This design was run with modified .lib files in place of the original ASAP7 PDK's. Gate delays, capacitances and power were changed (see the excerpt below), so these are not the results of the original ASAP7. The PDK's .lef, .gds and wire RC files are unchanged.

File: src/rtl/cmd_unpacker_pkg.sv
// ----------------------------------------------------------------------------
// cmd_unpacker_pkg
// Shared definitions for the command unpacker and the downstream executor:
//   - state_e      : unpacker FSM state encodings (HEADER, ARGS, SKIP, OUTPUT)
//   - NARGS_*      : header bit positions of the argument count
//   - OPCODE_*     : header bit positions of the opcode
//   - hdr_nargs()  : extract the argument count from a header byte
//   - hdr_opcode() : extract the opcode from a header byte
// ----------------------------------------------------------------------------
package cmd_unpacker_pkg;

    typedef enum logic [1:0] {
        ST_HEADER = 2'd0,
        ST_ARGS   = 2'd1,
        ST_SKIP   = 2'd2,
        ST_OUTPUT = 2'd3
    } state_e;

    localparam int NARGS_MSB  = 7;
    localparam int NARGS_LSB  = 5;
    localparam int OPCODE_MSB = 4;
    localparam int OPCODE_LSB = 0;

    function automatic logic [2:0] hdr_nargs(input logic [7:0] header);
        return header[NARGS_MSB:NARGS_LSB];
    endfunction

    function automatic logic [4:0] hdr_opcode(input logic [7:0] header);
        return header[OPCODE_MSB:OPCODE_LSB];
    endfunction

endpackage

File: src/rtl/cmd_unpacker_idle_timer.sv
// ----------------------------------------------------------------------------
// cmd_unpacker_idle_timer
// Idle-cycle counter used by cmd_unpacker to abort a command whose argument
// bytes stop arriving. Only compiled when CMD_TIMEOUT_EN is defined; in the
// default build this file contributes nothing.
//
// Parameters:
//   Cycles : terminal count; expired fires on the cycle the count reaches Cycles-1
//   Width  : counter width, must hold Cycles-1
// Ports:
//   clk     in  system clock
//   reset   in  synchronous, active-high reset (clears the count)
//   clear   in  force the count back to zero (dominates enable)
//   enable  in  count this cycle
//   expired out combinational terminal-count pulse (enable high and count at end)
// ----------------------------------------------------------------------------
`ifdef CMD_TIMEOUT_EN
module cmd_unpacker_idle_timer #(
    parameter int Cycles = 1024,
    parameter int Width  = 10
) (
    input  logic clk,
    input  logic reset,
    input  logic clear,
    input  logic enable,
    output logic expired
);

    localparam logic [Width-1:0] Terminal = Width'(Cycles - 1);

    logic [Width-1:0] count_q;
    logic [Width-1:0] count_d;

    // Clear wins over enable so a pop or state change in the same cycle
    // always restarts the idle window from zero.
    always_comb begin
        count_d = count_q;
        if (clear) begin
            count_d = '0;
        end else if (enable) begin
            count_d = count_q + Width'(1);
        end
    end

    assign expired = enable && (count_q == Terminal);

    always_ff @(posedge clk) begin
        if (reset) begin
            count_q <= '0;
        end else begin
            count_q <= count_d;
        end
    end

endmodule
`endif

File: src/rtl/cmd_unpacker.sv
// ----------------------------------------------------------------------------
// cmd_unpacker
// Pulls bytes from an upstream first-word-fall-through FIFO and assembles
// variable-length commands (one header byte, 0..7 argument bytes), then
// presents each complete command on a valid/ready interface.
// Header layout: [7:5] argument count, [4:0] opcode.
// Commands with more arguments than MaxArgs are drained and dropped, and
// cmd_error pulses once.
//
// Optional feature: define CMD_TIMEOUT_EN to abort a command that stalls
// mid-arguments for TimeoutCycles idle cycles (cmd_error pulses, the partial
// command is dropped). Without it ARGS/SKIP wait for data indefinitely.
//
// Parameters:
//   MaxArgs       : argument bytes held per command (1..7)
//   TimeoutCycles : idle-cycle abort threshold (CMD_TIMEOUT_EN only)
//   TimeoutWidth  : idle counter width (CMD_TIMEOUT_EN only)
// Ports:
//   clk          in   system clock
//   reset        in   synchronous, active-high reset
//   fifo_empty   in   upstream FIFO empty; fifo_data valid when low
//   fifo_data    in   upstream FIFO head byte
//   fifo_read_en out  pop the head byte this cycle (combinational)
//   cmd_valid    out  command presented on cmd_* outputs
//   cmd_ready    in   downstream accepts when high together with cmd_valid
//   cmd_opcode   out  header opcode
//   cmd_nargs    out  header argument count
//   cmd_args     out  arguments, first in the top byte, unused bytes zero
//   cmd_error    out  one-cycle pulse on oversize command or timeout abort
// ----------------------------------------------------------------------------
module cmd_unpacker
    import cmd_unpacker_pkg::*;
#(
    parameter int MaxArgs       = 4,
    parameter int TimeoutCycles = 1024,
    parameter int TimeoutWidth  = 10
) (
    input  logic                 clk,
    input  logic                 reset,
    input  logic                 fifo_empty,
    input  logic [7:0]           fifo_data,
    output logic                 fifo_read_en,
    output logic                 cmd_valid,
    input  logic                 cmd_ready,
    output logic [4:0]           cmd_opcode,
    output logic [2:0]           cmd_nargs,
    output logic [8*MaxArgs-1:0] cmd_args,
    output logic                 cmd_error
);

    localparam logic [2:0] MaxArgs3 = 3'(MaxArgs);

    state_e               state_q;
    state_e               state_d;
    logic [4:0]           opcode_q;
    logic [4:0]           opcode_d;
    logic [2:0]           nargs_q;
    logic [2:0]           nargs_d;
    logic [8*MaxArgs-1:0] args_q;
    logic [8*MaxArgs-1:0] args_d;
    logic [2:0]           remaining_q;
    logic [2:0]           remaining_d;
    logic                 valid_q;
    logic                 valid_d;
    logic                 error_q;
    logic                 error_d;

    logic                 pop;
    logic [2:0]           slot;
    logic                 timeout_hit;

    // A byte is popped and consumed in the same cycle whenever the FSM is
    // collecting bytes and the FIFO has one; nothing is popped during reset.
    assign pop          = !reset && !fifo_empty && (state_q != ST_OUTPUT);
    assign fifo_read_en = pop;

    // Argument slot counts up from 0 as remaining counts down from nargs,
    // so it stays below nargs <= MaxArgs.
    assign slot = nargs_q - remaining_q;

`ifdef CMD_TIMEOUT_EN
    logic timer_active;
    logic timer_enable;
    logic timer_clear;

    // Idle time only accumulates while waiting for argument bytes; any pop,
    // any state change, or being outside ARGS/SKIP restarts the window.
    assign timer_active = (state_q == ST_ARGS) || (state_q == ST_SKIP);
    assign timer_enable = timer_active && fifo_empty;
    assign timer_clear  = pop || (state_d != state_q) || !timer_active;

    cmd_unpacker_idle_timer #(
        .Cycles (TimeoutCycles),
        .Width  (TimeoutWidth)
    ) u_idle_timer (
        .clk     (clk),
        .reset   (reset),
        .clear   (timer_clear),
        .enable  (timer_enable),
        .expired (timeout_hit)
    );
`else
    logic unused_timeout_cfg;

    assign timeout_hit        = 1'b0;
    assign unused_timeout_cfg = ^{TimeoutCycles, TimeoutWidth};
`endif

    // Next-state and datapath: header decode, argument placement, skip
    // draining and the output handshake. Outputs are registered from the
    // next-state values so cmd_valid rises together with the OUTPUT state.
    always_comb begin
        state_d     = state_q;
        opcode_d    = opcode_q;
        nargs_d     = nargs_q;
        args_d      = args_q;
        remaining_d = remaining_q;
        error_d     = 1'b0;

        unique case (state_q)
            ST_HEADER: begin
                if (pop) begin
                    opcode_d    = hdr_opcode(fifo_data);
                    nargs_d     = hdr_nargs(fifo_data);
                    args_d      = '0;
                    remaining_d = hdr_nargs(fifo_data);
                    if (hdr_nargs(fifo_data) == 3'd0) begin
                        state_d = ST_OUTPUT;
                    end else if (hdr_nargs(fifo_data) > MaxArgs3) begin
                        state_d = ST_SKIP;
                        error_d = 1'b1;
                    end else begin
                        state_d = ST_ARGS;
                    end
                end
            end

            ST_ARGS: begin
                if (pop) begin
                    for (int i = 0; i < MaxArgs; i++) begin
                        if (slot == 3'(i)) begin
                            args_d[8*(MaxArgs-1-i) +: 8] = fifo_data;
                        end
                    end
                    remaining_d = remaining_q - 3'd1;
                    if (remaining_q == 3'd1) begin
                        state_d = ST_OUTPUT;
                    end
                end else if (timeout_hit) begin
                    state_d = ST_HEADER;
                    error_d = 1'b1;
                end
            end

            ST_SKIP: begin
                if (pop) begin
                    remaining_d = remaining_q - 3'd1;
                    if (remaining_q == 3'd1) begin
                        state_d = ST_HEADER;
                    end
                end else if (timeout_hit) begin
                    state_d = ST_HEADER;
                    error_d = 1'b1;
                end
            end

            ST_OUTPUT: begin
                if (cmd_ready) begin
                    state_d = ST_HEADER;
                end
            end

            default: begin
                state_d = ST_HEADER;
            end
        endcase

        valid_d = (state_d == ST_OUTPUT);
    end

    // State and registered outputs; reset drops any partial command.
    always_ff @(posedge clk) begin
        if (reset) begin
            state_q     <= ST_HEADER;
            opcode_q    <= '0;
            nargs_q     <= '0;
            args_q      <= '0;
            remaining_q <= '0;
            valid_q     <= 1'b0;
            error_q     <= 1'b0;
        end else begin
            state_q     <= state_d;
            opcode_q    <= opcode_d;
            nargs_q     <= nargs_d;
            args_q      <= args_d;
            remaining_q <= remaining_d;
            valid_q     <= valid_d;
            error_q     <= error_d;
        end
    end

    assign cmd_valid  = valid_q;
    assign cmd_opcode = opcode_q;
    assign cmd_nargs  = nargs_q;
    assign cmd_args   = args_q;
    assign cmd_error  = error_q;

endmodule

File: config.mk
export PLATFORM = asap7
export DESIGN_NAME = cmd_unpacker
export DESIGN_NICKNAME = d
export VERILOG_FILES = /design/src/rtl/cmd_unpacker_pkg.sv /design/src/rtl/cmd_unpacker_idle_timer.sv /design/src/rtl/cmd_unpacker.sv
export SDC_FILE = /design/constraint.sdc
export NUM_CORES = 1
export LEC_CHECK = 0
export BC_NLDM_LIB_FILES = /design/modified/asap7sc7p5t_AO_RVT_FF_nldm_211120.lib /design/modified/asap7sc7p5t_INVBUF_RVT_FF_nldm_220122.lib /design/modified/asap7sc7p5t_OA_RVT_FF_nldm_211120.lib /design/modified/asap7sc7p5t_SIMPLE_RVT_FF_nldm_211120.lib /design/modified/asap7sc7p5t_SEQ_RVT_FF_nldm_220123.lib
export BUFFER_PORTS_ARGS = -buffer_cell BUFx2_ASAP7_75t_R
export CAP_MARGIN = 20
export CORE_ASPECT_RATIO = 1.75
export CORE_UTILIZATION = 26
export CORNER = BC
export DETAILED_ROUTE_END_ITERATION = 6
export MAX_ROUTING_LAYER = M5
export PLACE_DENSITY_LB_ADDON = 0.12
export SLEW_MARGIN = 10
export SYNTH_ARGS = -nofsm -noshare
export SYNTH_HDL_FRONTEND = slang
export SYNTH_HIERARCHICAL = 1
export SYNTH_MINIMUM_KEEP_SIZE = 0
export SYNTH_SLANG_ARGS = --single-unit
export TNS_END_PERCENT = 10
File: constraint.sdc
# times in ps, capacitances in fF
create_clock -name clk -period 478 [get_ports clk]
set_clock_uncertainty 10 [all_clocks]
set_input_delay 47.8 -clock clk [delete_from_list [all_inputs] [get_ports clk]]
set_output_delay 47.8 -clock clk [all_outputs]
set_load 2 [all_outputs]
File: asap7_excerpts/config.mk
# From asap7/config.mk (excerpt)
# The design's config.mk overrides what is set with ?=.
export DONT_USE_CELLS          = *x1p*_ASAP7* *xp*_ASAP7*
export DONT_USE_CELLS          += SDF* ICG*
export MIN_ROUTING_LAYER       ?= M2
export MIN_CLK_ROUTING_LAYER   ?= M4
export MAX_ROUTING_LAYER       ?= M7
File: asap7_excerpts/tech.lef
# From asap7/lef/asap7_tech_1x_201209.lef (excerpt)
LAYER M2
  TYPE ROUTING ;
  DIRECTION HORIZONTAL ;
  WIDTH 0.018 ;
  PITCH 0.045 0.036 ;
END M2
LAYER M3
  TYPE ROUTING ;
  DIRECTION VERTICAL ;
  PITCH 0.036 ;
  WIDTH 0.018 ;
END M3
LAYER M4
  TYPE ROUTING ;
  DIRECTION HORIZONTAL ;
  PITCH 0.048 ;
  WIDTH 0.024 ;
END M4
LAYER M5
  TYPE ROUTING ;
  DIRECTION VERTICAL ;
  PITCH 0.048 ;
  WIDTH 0.024 ;
END M5
LAYER M6
  TYPE ROUTING ;
  DIRECTION HORIZONTAL ;
  PITCH 0.064 ;
  WIDTH 0.032 ;
END M6
LAYER M7
  TYPE ROUTING ;
  DIRECTION VERTICAL ;
  PITCH 0.064 ;
  WIDTH 0.032 ;
  TYPE ROUTING ;
  DIRECTION VERTICAL ;
END M7
# From asap7/lef/asap7sc7p5t_28_R_1x_220121a.lef (excerpt)
SITE asap7sc7p5t
  CLASS CORE ;
  SIZE 0.054 BY 0.270 ;
END asap7sc7p5t
File: asap7_excerpts/setRC.tcl
# From asap7/setRC.tcl (excerpt)
# kohm/um and fF/um, for estimates until the routed wires are extracted.
set_layer_rc -layer M2 -resistance 4.62311E-02 -capacitance 1.84542E-01
set_layer_rc -layer M3 -resistance 3.63251E-02 -capacitance 1.53955E-01
set_layer_rc -layer M4 -resistance 2.03083E-02 -capacitance 1.89434E-01
set_layer_rc -layer M5 -resistance 1.93005E-02 -capacitance 1.71593E-01
set_layer_rc -layer M6 -resistance 1.18619E-02 -capacitance 1.76146E-01
set_layer_rc -layer M7 -resistance 1.25311E-02 -capacitance 1.47030E-01
set_wire_rc -signal -resistance 3.23151E-02 -capacitance 1.73323E-01
set_wire_rc -clock -resistance 5.13971E-02 -capacitance 1.44549E-01
File: asap7_excerpts/modified/cells.lib
/* Modified .lib (not the original ASAP7 values) */
/* An excerpt, not the whole library; the values are the modified ones that the flow read. It holds,
   for a selection of cell families, the type with the most instances after synthesis. It also
   covers part of the worst setup path after synthesis. Some of that path's arcs have their delay
   table, with only the index points near the path's slews and loads. Where several tables fit an
   arc's edges, the slowest sets its delay; tables that set no delay on this path are left out. The
   other tables are samples, cut to their first index points. All files have the units and
   conditions of the first. Other cells, attributes and tables are omitted. */
/* /design/modified/asap7sc7p5t_AO_RVT_FF_nldm_211120.lib (modified) */
library (asap7sc7p5t_AO_RVT_FF_nldm_211120) {
  delay_model : table_lookup;
  capacitive_load_unit (1,ff);
  leakage_power_unit : "1pW";
  time_unit : "1ps";
  voltage_unit : "1V";
  input_threshold_pct_fall : 50;
  input_threshold_pct_rise : 50;
  nom_voltage : 0.77;
  output_threshold_pct_fall : 50;
  output_threshold_pct_rise : 50;
  slew_lower_threshold_pct_fall : 10;
  slew_lower_threshold_pct_rise : 10;
  slew_upper_threshold_pct_fall : 90;
  slew_upper_threshold_pct_rise : 90;
  lu_table_template (delay_template_7x7_x1) {
    variable_1 : input_net_transition;
    variable_2 : total_output_net_capacitance;
  }
  power_lut_template (power_template_7x7_x1) {
    variable_1 : input_transition_time;
    variable_2 : total_output_net_capacitance;
  }
  cell (AO21x2_ASAP7_75t_R) {
    area : 0.10206;
    leakage_power () {
      value : 54.245;
    }
    pin (Y) {
      direction : output;
      function : "(A1 * A2) + (B)";
      timing () {
        related_pin : "A2";
        timing_sense : positive_unate;
        timing_type : combinational;
        cell_rise (delay_template_7x7_x1) {
          index_1 ("10, 20");
          index_2 ("1.44, 2.88");
          values ( \
            "15.7469, 18.1159", \
            "18.219, 20.6132" \
          );
        }
      }
      internal_power () {
        related_pin : "B";
        when : "(!A1 * !A2)";
        rise_power (power_template_7x7_x1) {
          index_1 ("5, 10, 20");
          index_2 ("1.44, 2.88");
          values ( \
            "0.160558, 0.168596", \
            "0.152424, 0.158603", \
            "0.153708, 0.155775" \
          );
        }
      }
    }
    pin (A1) {
      direction : input;
      capacitance : 0.731169;
    }
    pin (A2) {
      direction : input;
      capacitance : 0.749958;
    }
    pin (B) {
      direction : input;
      capacitance : 0.750257;
    }
  }
}
/* /design/modified/asap7sc7p5t_INVBUF_RVT_FF_nldm_220122.lib (modified) */
library (asap7sc7p5t_INVBUF_RVT_FF_nldm_211120) {
  lu_table_template (delay_template_7x7_x1) {
    variable_1 : input_net_transition;
    variable_2 : total_output_net_capacitance;
  }
  cell (BUFx2_ASAP7_75t_R) {
    area : 0.0729;
    leakage_power () {
      value : 56.5361;
    }
    pin (Y) {
      direction : output;
      function : "A";
    }
    pin (A) {
      direction : input;
      capacitance : 0.594353;
    }
  }
  cell (BUFx6f_ASAP7_75t_R) {
    area : 0.1458;
    pin (Y) {
      direction : output;
      function : "A";
      timing () {
        related_pin : "A";
        timing_sense : positive_unate;
        timing_type : combinational;
        cell_fall (delay_template_7x7_x1) {
          index_1 ("5, 10, 20, 40");
          index_2 ("5.76, 11.52, 23.04");
          values ( \
            "9.03924, 10.9029, 14.209", \
            "10.1892, 12.0666, 15.366", \
            "12.2976, 14.1406, 17.4382", \
            "15.3612, 17.2897, 20.6584" \
          );
        }
      }
    }
    pin (A) {
      direction : input;
      capacitance : 1.37315;
    }
  }
  cell (INVx1_ASAP7_75t_R) {
    area : 0.04374;
    leakage_power () {
      value : 15.0035;
    }
    pin (Y) {
      direction : output;
      function : "!A";
      timing () {
        related_pin : "A";
        timing_sense : negative_unate;
        timing_type : combinational;
        cell_rise (delay_template_7x7_x1) {
          index_1 ("10, 20, 40, 80");
          index_2 ("2.88, 5.76");
          values ( \
            "11.8329, 18.9765", \
            "15.1098, 22.2572", \
            "20.1543, 28.7721", \
            "27.1293, 38.7311" \
          );
        }
      }
    }
    pin (A) {
      direction : input;
      capacitance : 0.799948;
    }
  }
}
/* /design/modified/asap7sc7p5t_OA_RVT_FF_nldm_211120.lib (modified) */
library (asap7sc7p5t_OA_RVT_FF_nldm_211120) {
  lu_table_template (delay_template_7x7_x1) {
    variable_1 : input_net_transition;
    variable_2 : total_output_net_capacitance;
  }
  cell (OAI21x1_ASAP7_75t_R) {
    area : 0.11664;
    leakage_power () {
      value : 47.6188;
    }
    pin (Y) {
      direction : output;
      function : "(!A1 * !A2) + (!B)";
      timing () {
        related_pin : "A1";
        timing_sense : negative_unate;
        timing_type : combinational;
        cell_rise (delay_template_7x7_x1) {
          index_1 ("5, 10, 20");
          index_2 ("0.72, 1.44");
          values ( \
            "7.31914, 9.15844", \
            "8.76434, 10.5748", \
            "11.1762, 13.4155" \
          );
        }
      }
    }
    pin (A1) {
      direction : input;
      capacitance : 1.2516;
    }
    pin (A2) {
      direction : input;
      capacitance : 1.08971;
    }
    pin (B) {
      direction : input;
      capacitance : 1.39268;
    }
  }
}
/* /design/modified/asap7sc7p5t_SIMPLE_RVT_FF_nldm_211120.lib (modified) */
library (asap7sc7p5t_SIMPLE_RVT_FF_nldm_250407) {
  lu_table_template (delay_template_7x7) {
    variable_1 : input_net_transition;
    variable_2 : total_output_net_capacitance;
  }
  power_lut_template (power_template_7x7) {
    variable_1 : input_transition_time;
    variable_2 : total_output_net_capacitance;
  }
  cell (AND4x1_ASAP7_75t_R) {
    area : 0.10206;
    cell_leakage_power : 46.2452;
    leakage_power () {
      value : 46.2452;
    }
    pin (Y) {
      direction : output;
      function : "(A * B * C * D)";
      timing () {
        related_pin : "A";
        timing_sense : positive_unate;
        timing_type : combinational;
        cell_rise (delay_template_7x7) {
          index_1 ("5, 10");
          index_2 ("0.72, 1.44, 2.88");
          values ( \
            "16.3695, 18.8509, 23.0162", \
            "17.365, 19.8453, 24.0002" \
          );
        }
      }
      internal_power () {
        related_pin : "D";
        rise_power (power_template_7x7) {
          index_1 ("5, 10");
          index_2 ("0.72, 1.44, 2.88");
          values ( \
            "0.29746, 0.303095, 0.312392", \
            "0.289815, 0.295342, 0.304264" \
          );
        }
      }
    }
    pin (A) {
      direction : input;
      capacitance : 0.789108;
    }
    pin (B) {
      direction : input;
      capacitance : 0.736631;
    }
    pin (C) {
      direction : input;
      capacitance : 0.734533;
    }
    pin (D) {
      direction : input;
      capacitance : 0.756067;
    }
  }
  cell (FAx1_ASAP7_75t_R) {
    area : 0.20412;
    cell_leakage_power : 75.6236;
    leakage_power () {
      value : 75.6236;
    }
    pin (CON) {
      direction : output;
      function : "(!A * !B) + (!A * !CI) + (!B * !CI)";
      timing () {
        related_pin : "CI";
        timing_sense : negative_unate;
        timing_type : combinational;
        when : "(A * !B)";
        cell_fall (delay_template_7x7) {
          index_1 ("5, 10, 20");
          index_2 ("1.44, 2.88");
          values ( \
            "9.3997, 13.3858", \
            "10.3867, 14.3916", \
            "12.399, 16.4148" \
          );
        }
      }
    }
    pin (SN) {
      direction : output;
      function : "(A * B * !CI) + (A * !B * CI) + (!A * B * CI) + (!A * !B * !CI)";
    }
    pin (A) {
      direction : input;
      capacitance : 2.30891;
    }
    pin (B) {
      direction : input;
      capacitance : 2.53344;
    }
    pin (CI) {
      direction : input;
      capacitance : 1.86596;
    }
  }
  cell (NAND2x1_ASAP7_75t_R) {
    area : 0.08748;
    cell_leakage_power : 40.1625;
    leakage_power () {
      value : 40.1625;
    }
    pin (Y) {
      direction : output;
      function : "(!A) + (!B)";
    }
    pin (A) {
      direction : input;
      capacitance : 0.949502;
    }
    pin (B) {
      direction : input;
      capacitance : 0.950884;
    }
  }
  cell (NAND2x2_ASAP7_75t_R) {
    area : 0.1458;
    pin (Y) {
      direction : output;
      function : "(!A) + (!B)";
      timing () {
        related_pin : "B";
        timing_sense : negative_unate;
        timing_type : combinational;
        cell_rise (delay_template_7x7) {
          index_1 ("5, 10");
          index_2 ("5.76, 11.52, 23.04");
          values ( \
            "7.70852, 12.504, 21.9838", \
            "8.71193, 13.5394, 23.0528" \
          );
        }
      }
    }
    pin (A) {
      direction : input;
      capacitance : 1.8472;
    }
    pin (B) {
      direction : input;
      capacitance : 1.95515;
    }
  }
  cell (NOR2x1_ASAP7_75t_R) {
    area : 0.08748;
    cell_leakage_power : 35.7809;
    leakage_power () {
      value : 35.7809;
    }
    pin (Y) {
      direction : output;
      function : "(!A * !B)";
      timing () {
        related_pin : "A";
        timing_sense : negative_unate;
        timing_type : combinational;
        cell_rise (delay_template_7x7) {
          index_1 ("5, 10");
          index_2 ("0.72, 1.44, 2.88");
          values ( \
            "5.69748, 7.28375, 10.3863", \
            "6.72087, 8.35777, 11.4758" \
          );
        }
      }
    }
    pin (A) {
      direction : input;
      capacitance : 1.37269;
    }
    pin (B) {
      direction : input;
      capacitance : 1.39128;
    }
  }
  cell (OR3x1_ASAP7_75t_R) {
    area : 0.08748;
    cell_leakage_power : 56.7892;
    leakage_power () {
      value : 56.7892;
    }
    pin (Y) {
      direction : output;
      function : "(A) + (B) + (C)";
    }
    pin (A) {
      direction : input;
      capacitance : 0.705991;
    }
    pin (B) {
      direction : input;
      capacitance : 0.662242;
    }
    pin (C) {
      direction : input;
      capacitance : 0.697969;
    }
  }
  cell (OR4x1_ASAP7_75t_R) {
    area : 0.10206;
    pin (Y) {
      direction : output;
      function : "(A) + (B) + (C) + (D)";
      timing () {
        related_pin : "B";
        timing_sense : positive_unate;
        timing_type : combinational;
        cell_fall (delay_template_7x7) {
          index_1 ("20, 40");
          index_2 ("0.72, 1.44");
          values ( \
            "23.8753, 26.4281", \
            "27.3017, 29.9538" \
          );
        }
      }
    }
    pin (A) {
      direction : input;
      capacitance : 0.709484;
    }
    pin (B) {
      direction : input;
      capacitance : 0.662737;
    }
    pin (C) {
      direction : input;
      capacitance : 0.661321;
    }
    pin (D) {
      direction : input;
      capacitance : 0.680878;
    }
  }
  cell (XNOR2x1_ASAP7_75t_R) {
    area : 0.17496;
    cell_leakage_power : 60.4611;
    leakage_power () {
      value : 60.4611;
    }
    pin (Y) {
      direction : output;
      function : "(A * B) + (!A * !B)";
      timing () {
        related_pin : "B";
        timing_sense : positive_unate;
        timing_type : combinational;
        when : "A";
        cell_fall (delay_template_7x7) {
          index_1 ("10, 20, 40, 80");
          index_2 ("1.44, 2.88, 5.76");
          values ( \
            "19.2906, 23.0551, 30.1352", \
            "22.8209, 26.5871, 33.6918", \
            "27.9475, 31.7543, 38.8994", \
            "35.0814, 38.9757, 46.1132" \
          );
        }
      }
    }
    pin (A) {
      direction : input;
      capacitance : 1.6476;
    }
    pin (B) {
      direction : input;
      capacitance : 1.66526;
    }
  }
}
/* /design/modified/asap7sc7p5t_SEQ_RVT_FF_nldm_220123.lib (modified) */
library (asap7sc7p5t_SEQ_RVT_FF_nldm_220123) {
  lu_table_template (delay_template_7x7) {
    variable_1 : input_net_transition;
    variable_2 : total_output_net_capacitance;
  }
  power_lut_template (passive_power_template_7x1) {
    variable_1 : input_transition_time;
  }
  cell (DFFHQNx1_ASAP7_75t_R) {
    area : 0.2916;
    leakage_power () {
      value : 81.3769;
    }
    pin (QN) {
      direction : output;
      function : "IQN";
      timing () {
        related_pin : "CLK";
        timing_sense : non_unate;
        timing_type : rising_edge;
        cell_fall (delay_template_7x7) {
          index_1 ("5, 10");
          index_2 ("1.44, 2.88");
          values ( \
            "37.5785, 43.6438", \
            "39.183, 45.2497" \
          );
        }
      }
    }
    pin (CLK) {
      direction : input;
      capacitance : 0.54811;
      internal_power () {
        when : "(!D * !QN)";
        fall_power (passive_power_template_7x1) {
          index_1 ("5, 10");
          values ( \
            "0.715339, 0.709565" \
          );
        }
      }
    }
    pin (D) {
      direction : input;
      capacitance : 0.652417;
    }
    ff (IQN,IQNN) {
      clocked_on : "CLK";
      next_state : "!D";
    }
  }
}
Results with the modified .lib:
; ---- Word level (Yosys, flattened, before mapping)
; Index checks and enable logic that the tools add are counted.
[classes]
addsub = 2
n_lt_le_gt_ge = 1
eq_ne = 16
n_mux = 20
n_bitwise = 2
reduce_logical = 17
[ops]
columns = operator, count
row1 = 2-to-1 mux 32 bit, 2
row2 = one-hot mux 32 bit (2 select lines), 1
row3 = 2-to-1 mux 8 bit, 4
row4 = 2-to-1 mux 2 bit, 8
row5 = AND reduction 4 bit, 4
row6 = inequality test 2 bit (second input constant), 7
row7 = one-hot mux 2 bit (4 select lines), 1
row8 = == test 2 bit (second input constant), 3
row9 = == test 3 x 1 -> 1 bit (second input constant), 2
row10 = == test 3 x 2 -> 1 bit (second input constant), 2
row11 = zero test 3 bit, 2
row12 = 2-to-1 mux 3 bit, 2
row13 = one-hot mux 3 bit (2 select lines), 1
row14 = nonzero test 2 bit, 2
row15 = OR reduction 4 bit, 1
row16 = greater-than comparator 3 bit (second input constant), 1
row17 = AND reduction 3 bit, 1
row18 = subtractor 3 x 1 -> 3 bit (second input constant), 1
row19 = subtractor 3 bit, 1
row20 = == test 2 x 1 -> 1 bit (second input constant), 1
row21 = logical AND 1 bit, 2
row22 = zero test 1 bit, 2
row23 = zero test 2 bit, 1
row24 = inequality test 2 x 1 -> 1 bit (second input constant), 1
row25 = other kinds (4), 5
[totals]
ff_bits = 47
output_inout_bits = 43
word_cells = 68

; ---- Logic depth before layout (Yosys ltp)
[depth]
depth_word = 6
depth_mapped = 9

; ---- Least setup slack after synthesis
; No wires, ideal clock.
[synth_path]
path_type = register -> register
startpoint = register nargs_q[0], in the netlist cmd_nargs[0]
endpoint = register args_q[23], in the netlist cmd_args[23]
arrival_ps = 198.5
path_slack_ps = 253.7
path_stages_with_launch = 10
n_path_buf = 1
cell_sequence = DFFHQNx1 INVx1 OR2x2 FAx1 XNOR2x1 XNOR2x1 OR4x1 BUFx6f NAND2x2 AO21x2
[synth_via]
elab_chain_len = 4
[synth_lines]
columns = element, line
row1 = from (decl), cmd_unpacker.sv:57  ; logic [2:0] nargs_q;
row2 = from (signal assigned), cmd_unpacker.sv:194  ; nargs_q <= nargs_d;
row3 = subtractor 3 bit, cmd_unpacker.sv:79  ; assign slot = nargs_q - remaining_q;
row4 = == test 3 x 1 -> 1 bit, cmd_unpacker.sv:141  ; if (slot == 3'(i)) begin
row5 = inequality test 2 bit (no line), -
row6 = AND reduction 4 bit (no line), -
row7 = to (signal assigned), cmd_unpacker.sv:195  ; args_q <= args_d;
row8 = to (decl), cmd_unpacker.sv:59  ; logic [8*MaxArgs-1:0] args_q;
; Every way passes these cells.
; A chain may end at the register's enable or synchronous reset.

; ---- Worst setup path after layout
[layout_path]
startpoint = register remaining_q[0]
endpoint = register args_q[23], in the netlist cmd_args[23]
[layout_via]
elab_chain_len = 4
[layout_lines]
columns = element, line
row1 = from (decl), cmd_unpacker.sv:61  ; logic [2:0] remaining_q;
row2 = from (signal assigned), cmd_unpacker.sv:196  ; remaining_q <= remaining_d;
row3 = subtractor 3 bit, cmd_unpacker.sv:79
row4 = == test 3 x 1 -> 1 bit, cmd_unpacker.sv:141
row5 = inequality test 2 bit (no line), -
row6 = AND reduction 4 bit (no line), -
; Every way passes these cells.

; ---- Cells and area after synthesis, for the excerpt's cell types
[synth_cell_usage]
columns = cell, count, area_um2
row1 = INVx1, 49, 2.143
row2 = DFFHQNx1, 47, 13.705
row3 = AND4x1, 32, 3.266
row4 = AO21x2, 24, 2.449
row5 = BUFx2, 12, 0.875
row6 = NAND2x1, 5, 0.437
row7 = NAND2x2, 4, 0.583
row8 = OAI21x1, 4, 0.467
row9 = NOR2x1, 4, 0.350
row10 = OR3x1, 4, 0.350
row11 = BUFx6f, 3, 0.437
row12 = OR4x1, 3, 0.306
row13 = XNOR2x1, 2, 0.350
row14 = FAx1, 1, 0.204
row15 = types not in the excerpt (12), 60, 5.715
row16 = all cells, 254, 31.639

; ---- Worst setup path after synthesis, arc by arc
; No wires, ideal clock.
[synth_path_start]
path_type = register -> register
launch_clk_at_ps = 0.0
[synth_path_arcs]
columns = cell, pins, edges, in_slew_ps, load_fF, arc_delay_ps
row1 = DFFHQNx1, CLK->QN, rise->fall, 0.0, 2.75, 41.5
row2 = INVx1, A->Y, fall->rise, 25.3, 3.40, 17.8
row3 = OR2x2, B->Y, rise->rise, 23.9, 1.86, 17.2
row4 = FAx1, CI->CON, rise->fall, 8.4, 1.67, 10.7
row5 = XNOR2x1, B->Y, fall->fall, 21.6, 1.67, 23.8
row6 = XNOR2x1, B->Y, fall->fall, 18.3, 2.74, 25.6
row7 = OR4x1, B->Y, fall->fall, 23.1, 1.37, 26.7
row8 = BUFx6f, A->Y, fall->fall, 12.0, 7.89, 11.3
row9 = NAND2x2, B->Y, fall->rise, 6.9, 5.87, 8.2
row10 = AO21x2, A2->Y, rise->rise, 15.2, 0.65, 15.7
[synth_path_end]
arrival_ps = 198.5
required_ps = 452.3
path_slack_ps = 253.7

Results with the modified .lib:
==> impl_results.md <==
- First-pass GRT wire length: about 1200 um
- Tcrit/Tclk final: 52.91%
- Final Cell Area: approximately 38 um2
- Setup-failing EPs final: 0
- Vias in the first global route: about 2,300
- Crit path cell chain: OR2x2, FAx1, XNOR2x1, XNOR2x1, OR4x1, NAND2x2, AO21x2
- Initial Utilization: 26.76%
- Minimum clock period: ~250 ps
- Syn Nets: roughly 270
- Status: finished clean
- Gp weighted congestion: between 0.5 and 0.6
- Crit path DAT: between 200 and 300 ps
- Total Routing Usage GR: 7.317%
- Initial drt markers: between 50 and 60
- # diodes: 0
- Syn_area_per_cell: 0.1246 um2
- Netlist cell types: 26
- Cell row count: 53
- Data required, critical path: about 490 ps
- Fill count: between 500 and 600
- Share of layout cells above drive strength 1: 36.88%
- Crit-path most repeated cell: XNOR2x1
- Clk sink count: 47
- Highest Clock Rate: ~4.0 GHz
- Slew Viols, Final: 0
- Postcts setup bufs: 0
- Post-route ant nets: 0
- Worst Hold Launch: reset
- P_leak: between 10 and 15 nW
- CP startpoint kind: register
- End-of-flow core utilization: roughly a third
- Area of the multi-input gates: approximately 14 um2
- Final Power: between 0.3 and 0.4 mW
- Worst Hold Class: input pin to register
- Num CTS Buffers: 5
- Setup TNS: 0 ps
- Top-Level Pins: 55
- RSZ-0062 raised after global routing: false
- Post-synthesis sequential area ratio: ~43%
- RR Endpoint: cmd_args[23]
- Slowest stage cell, crit path: DFFHQNx1
- Reg2Reg Launch Point: remaining_q[0]
- Non-filler cells in the finished layout: just over 400
- DR WL/cell: around 1.9 um
- Max_cap viols: 0
- Clock Path Buffers: 2
- Worst-skew pair later-pin latency: a little under 30 ps
- R2R setup slack: roughly 230 ps
- Hold buffers post-CTS: 0
- GRT overflow: 0
- Die H: around 17 um
- NumNets Final: approximately 310
- FF+latch count, synth: 47
- Clock transition at the registers of the reported paths: between 10 and 15 ps
- # resized after CTS: 0
- Hold endpoint: state_q[1]
- Pin count of the biggest net entering global routing: 43
- CP max FO: 9
- Port Buffer Count: 54
- Post-synthesis cell count: between 200 and 300
- Reg area: around 14 um2
- Worst setup margin: 225.1 ps
- Peak supply drop: 1.928 mV
- # placed instances: about 400
- Slowest stage delay, CP: around 64 ps
- Worst reg-to-reg path cell count: 7
- H-tree depth: 2
- Setup CP Type: register to register
- Vias per cell: approximately 5.7
- Synthesis Warnings: 32
- Hpwl dp: just under 600 um
- CTS root buf: BUFx4
- PD cells: slightly above 8000 mW/mm2
- Capturing element type of the critical path: register
- Via Count: about 2,300
- Worst slack, placed: between 200 and 250 ps
- Final Hold Viols: 0
- Cell Area, Synth: 31.64 um2
- P&R area growth vs syn: 20.69%
- Drt first pass iters: 3
- Hold path depth: 2
- Core ar.: between 100 and 150 um2
- Chip Width: roughly 10 um
- Placed cell areas: ~37 um2
- WHS: about 15 ps
- Die area: ~170 um2
- Routed wire length: 777 um
- Slew @ Worst Pin: roughly 120 ps
- CTS tree: built
- Normalized max-slew margin: between 60% and 70%
- DRC: 0
==> sequential cells by signal, indices dropped and copies added, names as in the netlist <==
register / flops
cmd_args: 32
cmd_error: 1
cmd_nargs: 3
cmd_opcode: 5
cmd_valid: 1
remaining_q: 3
state_q: 2
==> synthesized netlist by cell type <==
master    instances  area [um2]
AO21x1           22       1.925
NAND2x1           5      0.4374
XOR2x2            2      0.3208
OR4x1             3      0.3062
AND3x1           12       1.050
AND4x1           32       3.266
AND2x2           11      0.9623
DFFHQNx1         47       13.71
XNOR2x2           1      0.1604
XNOR2x1           2      0.3499
BUFx6f            3      0.4374
BUFx3             2      0.1750
OR2x2             1     0.08748
NOR2x1            4      0.3499
AO32x1            2      0.2333
NAND2x2           4      0.5832
FAx1              1      0.2041
NOR3x1            1      0.1604
BUFx2            12      0.8748
AOI21x1           1      0.1166
INVx1            49       2.143
AO21x2           24       2.449
OAI21x1           4      0.4666
OR5x1             1      0.1166
OA21x2            4      0.4082
OR3x1             4      0.3499
==> layout make-up <==
cell class              instances  share of cell area [%]
multi-input cells             141                   37.46
flip-flops and latches         47                   35.89
repair buffers                 56                   11.07
well taps                     106                   8.095
inverters                      49                   5.613
clock buffers                   7                   1.718
clock inverters                 1                  0.1527
==> report_power, final <==
part	total, mW	switching, mW	internal (mW)
registers	0.160	0.00587	0.154
logic	0.0627	0.0371	0.0256
clock network	0.0919	0.0503	0.0416
total	0.314	0.0933	0.221
==> logic make-up after synthesis <==
family                   count (synthesis)  synth area share (%)
XOR/XNOR                                 5                 2.627
AND/OR/NAND/NOR                         78                 24.24
buffers and inverters                   66                 11.47
AO/OA/AOI/OAI                           57                 17.70
adder cells (fa/ha/maj)                  1                0.6452
flip-flops                              47                 43.32
==> critical path, delay by kind of cell, from the launching register on <==
family / cells / cell delay, ps
AOI/OAI and AO/OA: 1 / 19
and+or+nand+nor: 3 / 86
DFF: 1 / 64
xor gates and xnor gates: 2 / 51
adders and majority gates: 1 / 11
==> placed cells by master (no fill, tap or decap), types with 2 or more instances in the layout <==
cell | Yosys | routed
OAI21x1 | 4 | 4
NAND2x2 | 4 | 4
XNOR2x1 | 2 | 2
NOR2x1 | 4 | 4
OR3x1 | 4 | 4
BUFx4 | 0 | 5
BUFx2 | 12 | 56
AO32x1 | 2 | 2
AND2x2 | 11 | 11
INVx1 | 49 | 49
AND3x1 | 12 | 12
DFFHQNx1 | 47 | 47
AO21x2 | 24 | 24
AO21x1 | 22 | 22
XOR2x2 | 2 | 2
OR4x1 | 3 | 3
OA21x2 | 4 | 4
NAND2x1 | 5 | 5
AND4x1 | 32 | 32
==> per-layer routing <==
metal	wire, um	vias up	global-route usage (%)
M5	40	0	2.746
M1	-	932	-
M7	0	-	-
M6	0	0	-
M2	277	1248	10.41
M4	36	39	1.093
M3	422	112	12.80
==> how the worst max path moves through the flow <==
stage                         startpoint      endpoint  slack, ps  depth (start not counted)
after floorplan             cmd_nargs[0]  cmd_args[23]        254                          9
after global placement    remaining_q[0]  cmd_args[23]        223                          7
after detailed placement  remaining_q[0]  cmd_args[23]        222                          7
after CTS                 remaining_q[0]  cmd_args[23]        226                          7
after global routing      remaining_q[0]  cmd_args[23]        218                          7
final                     remaining_q[0]  cmd_args[23]        225                          7
No activity file was read; power rests on OpenSTA's default activity.
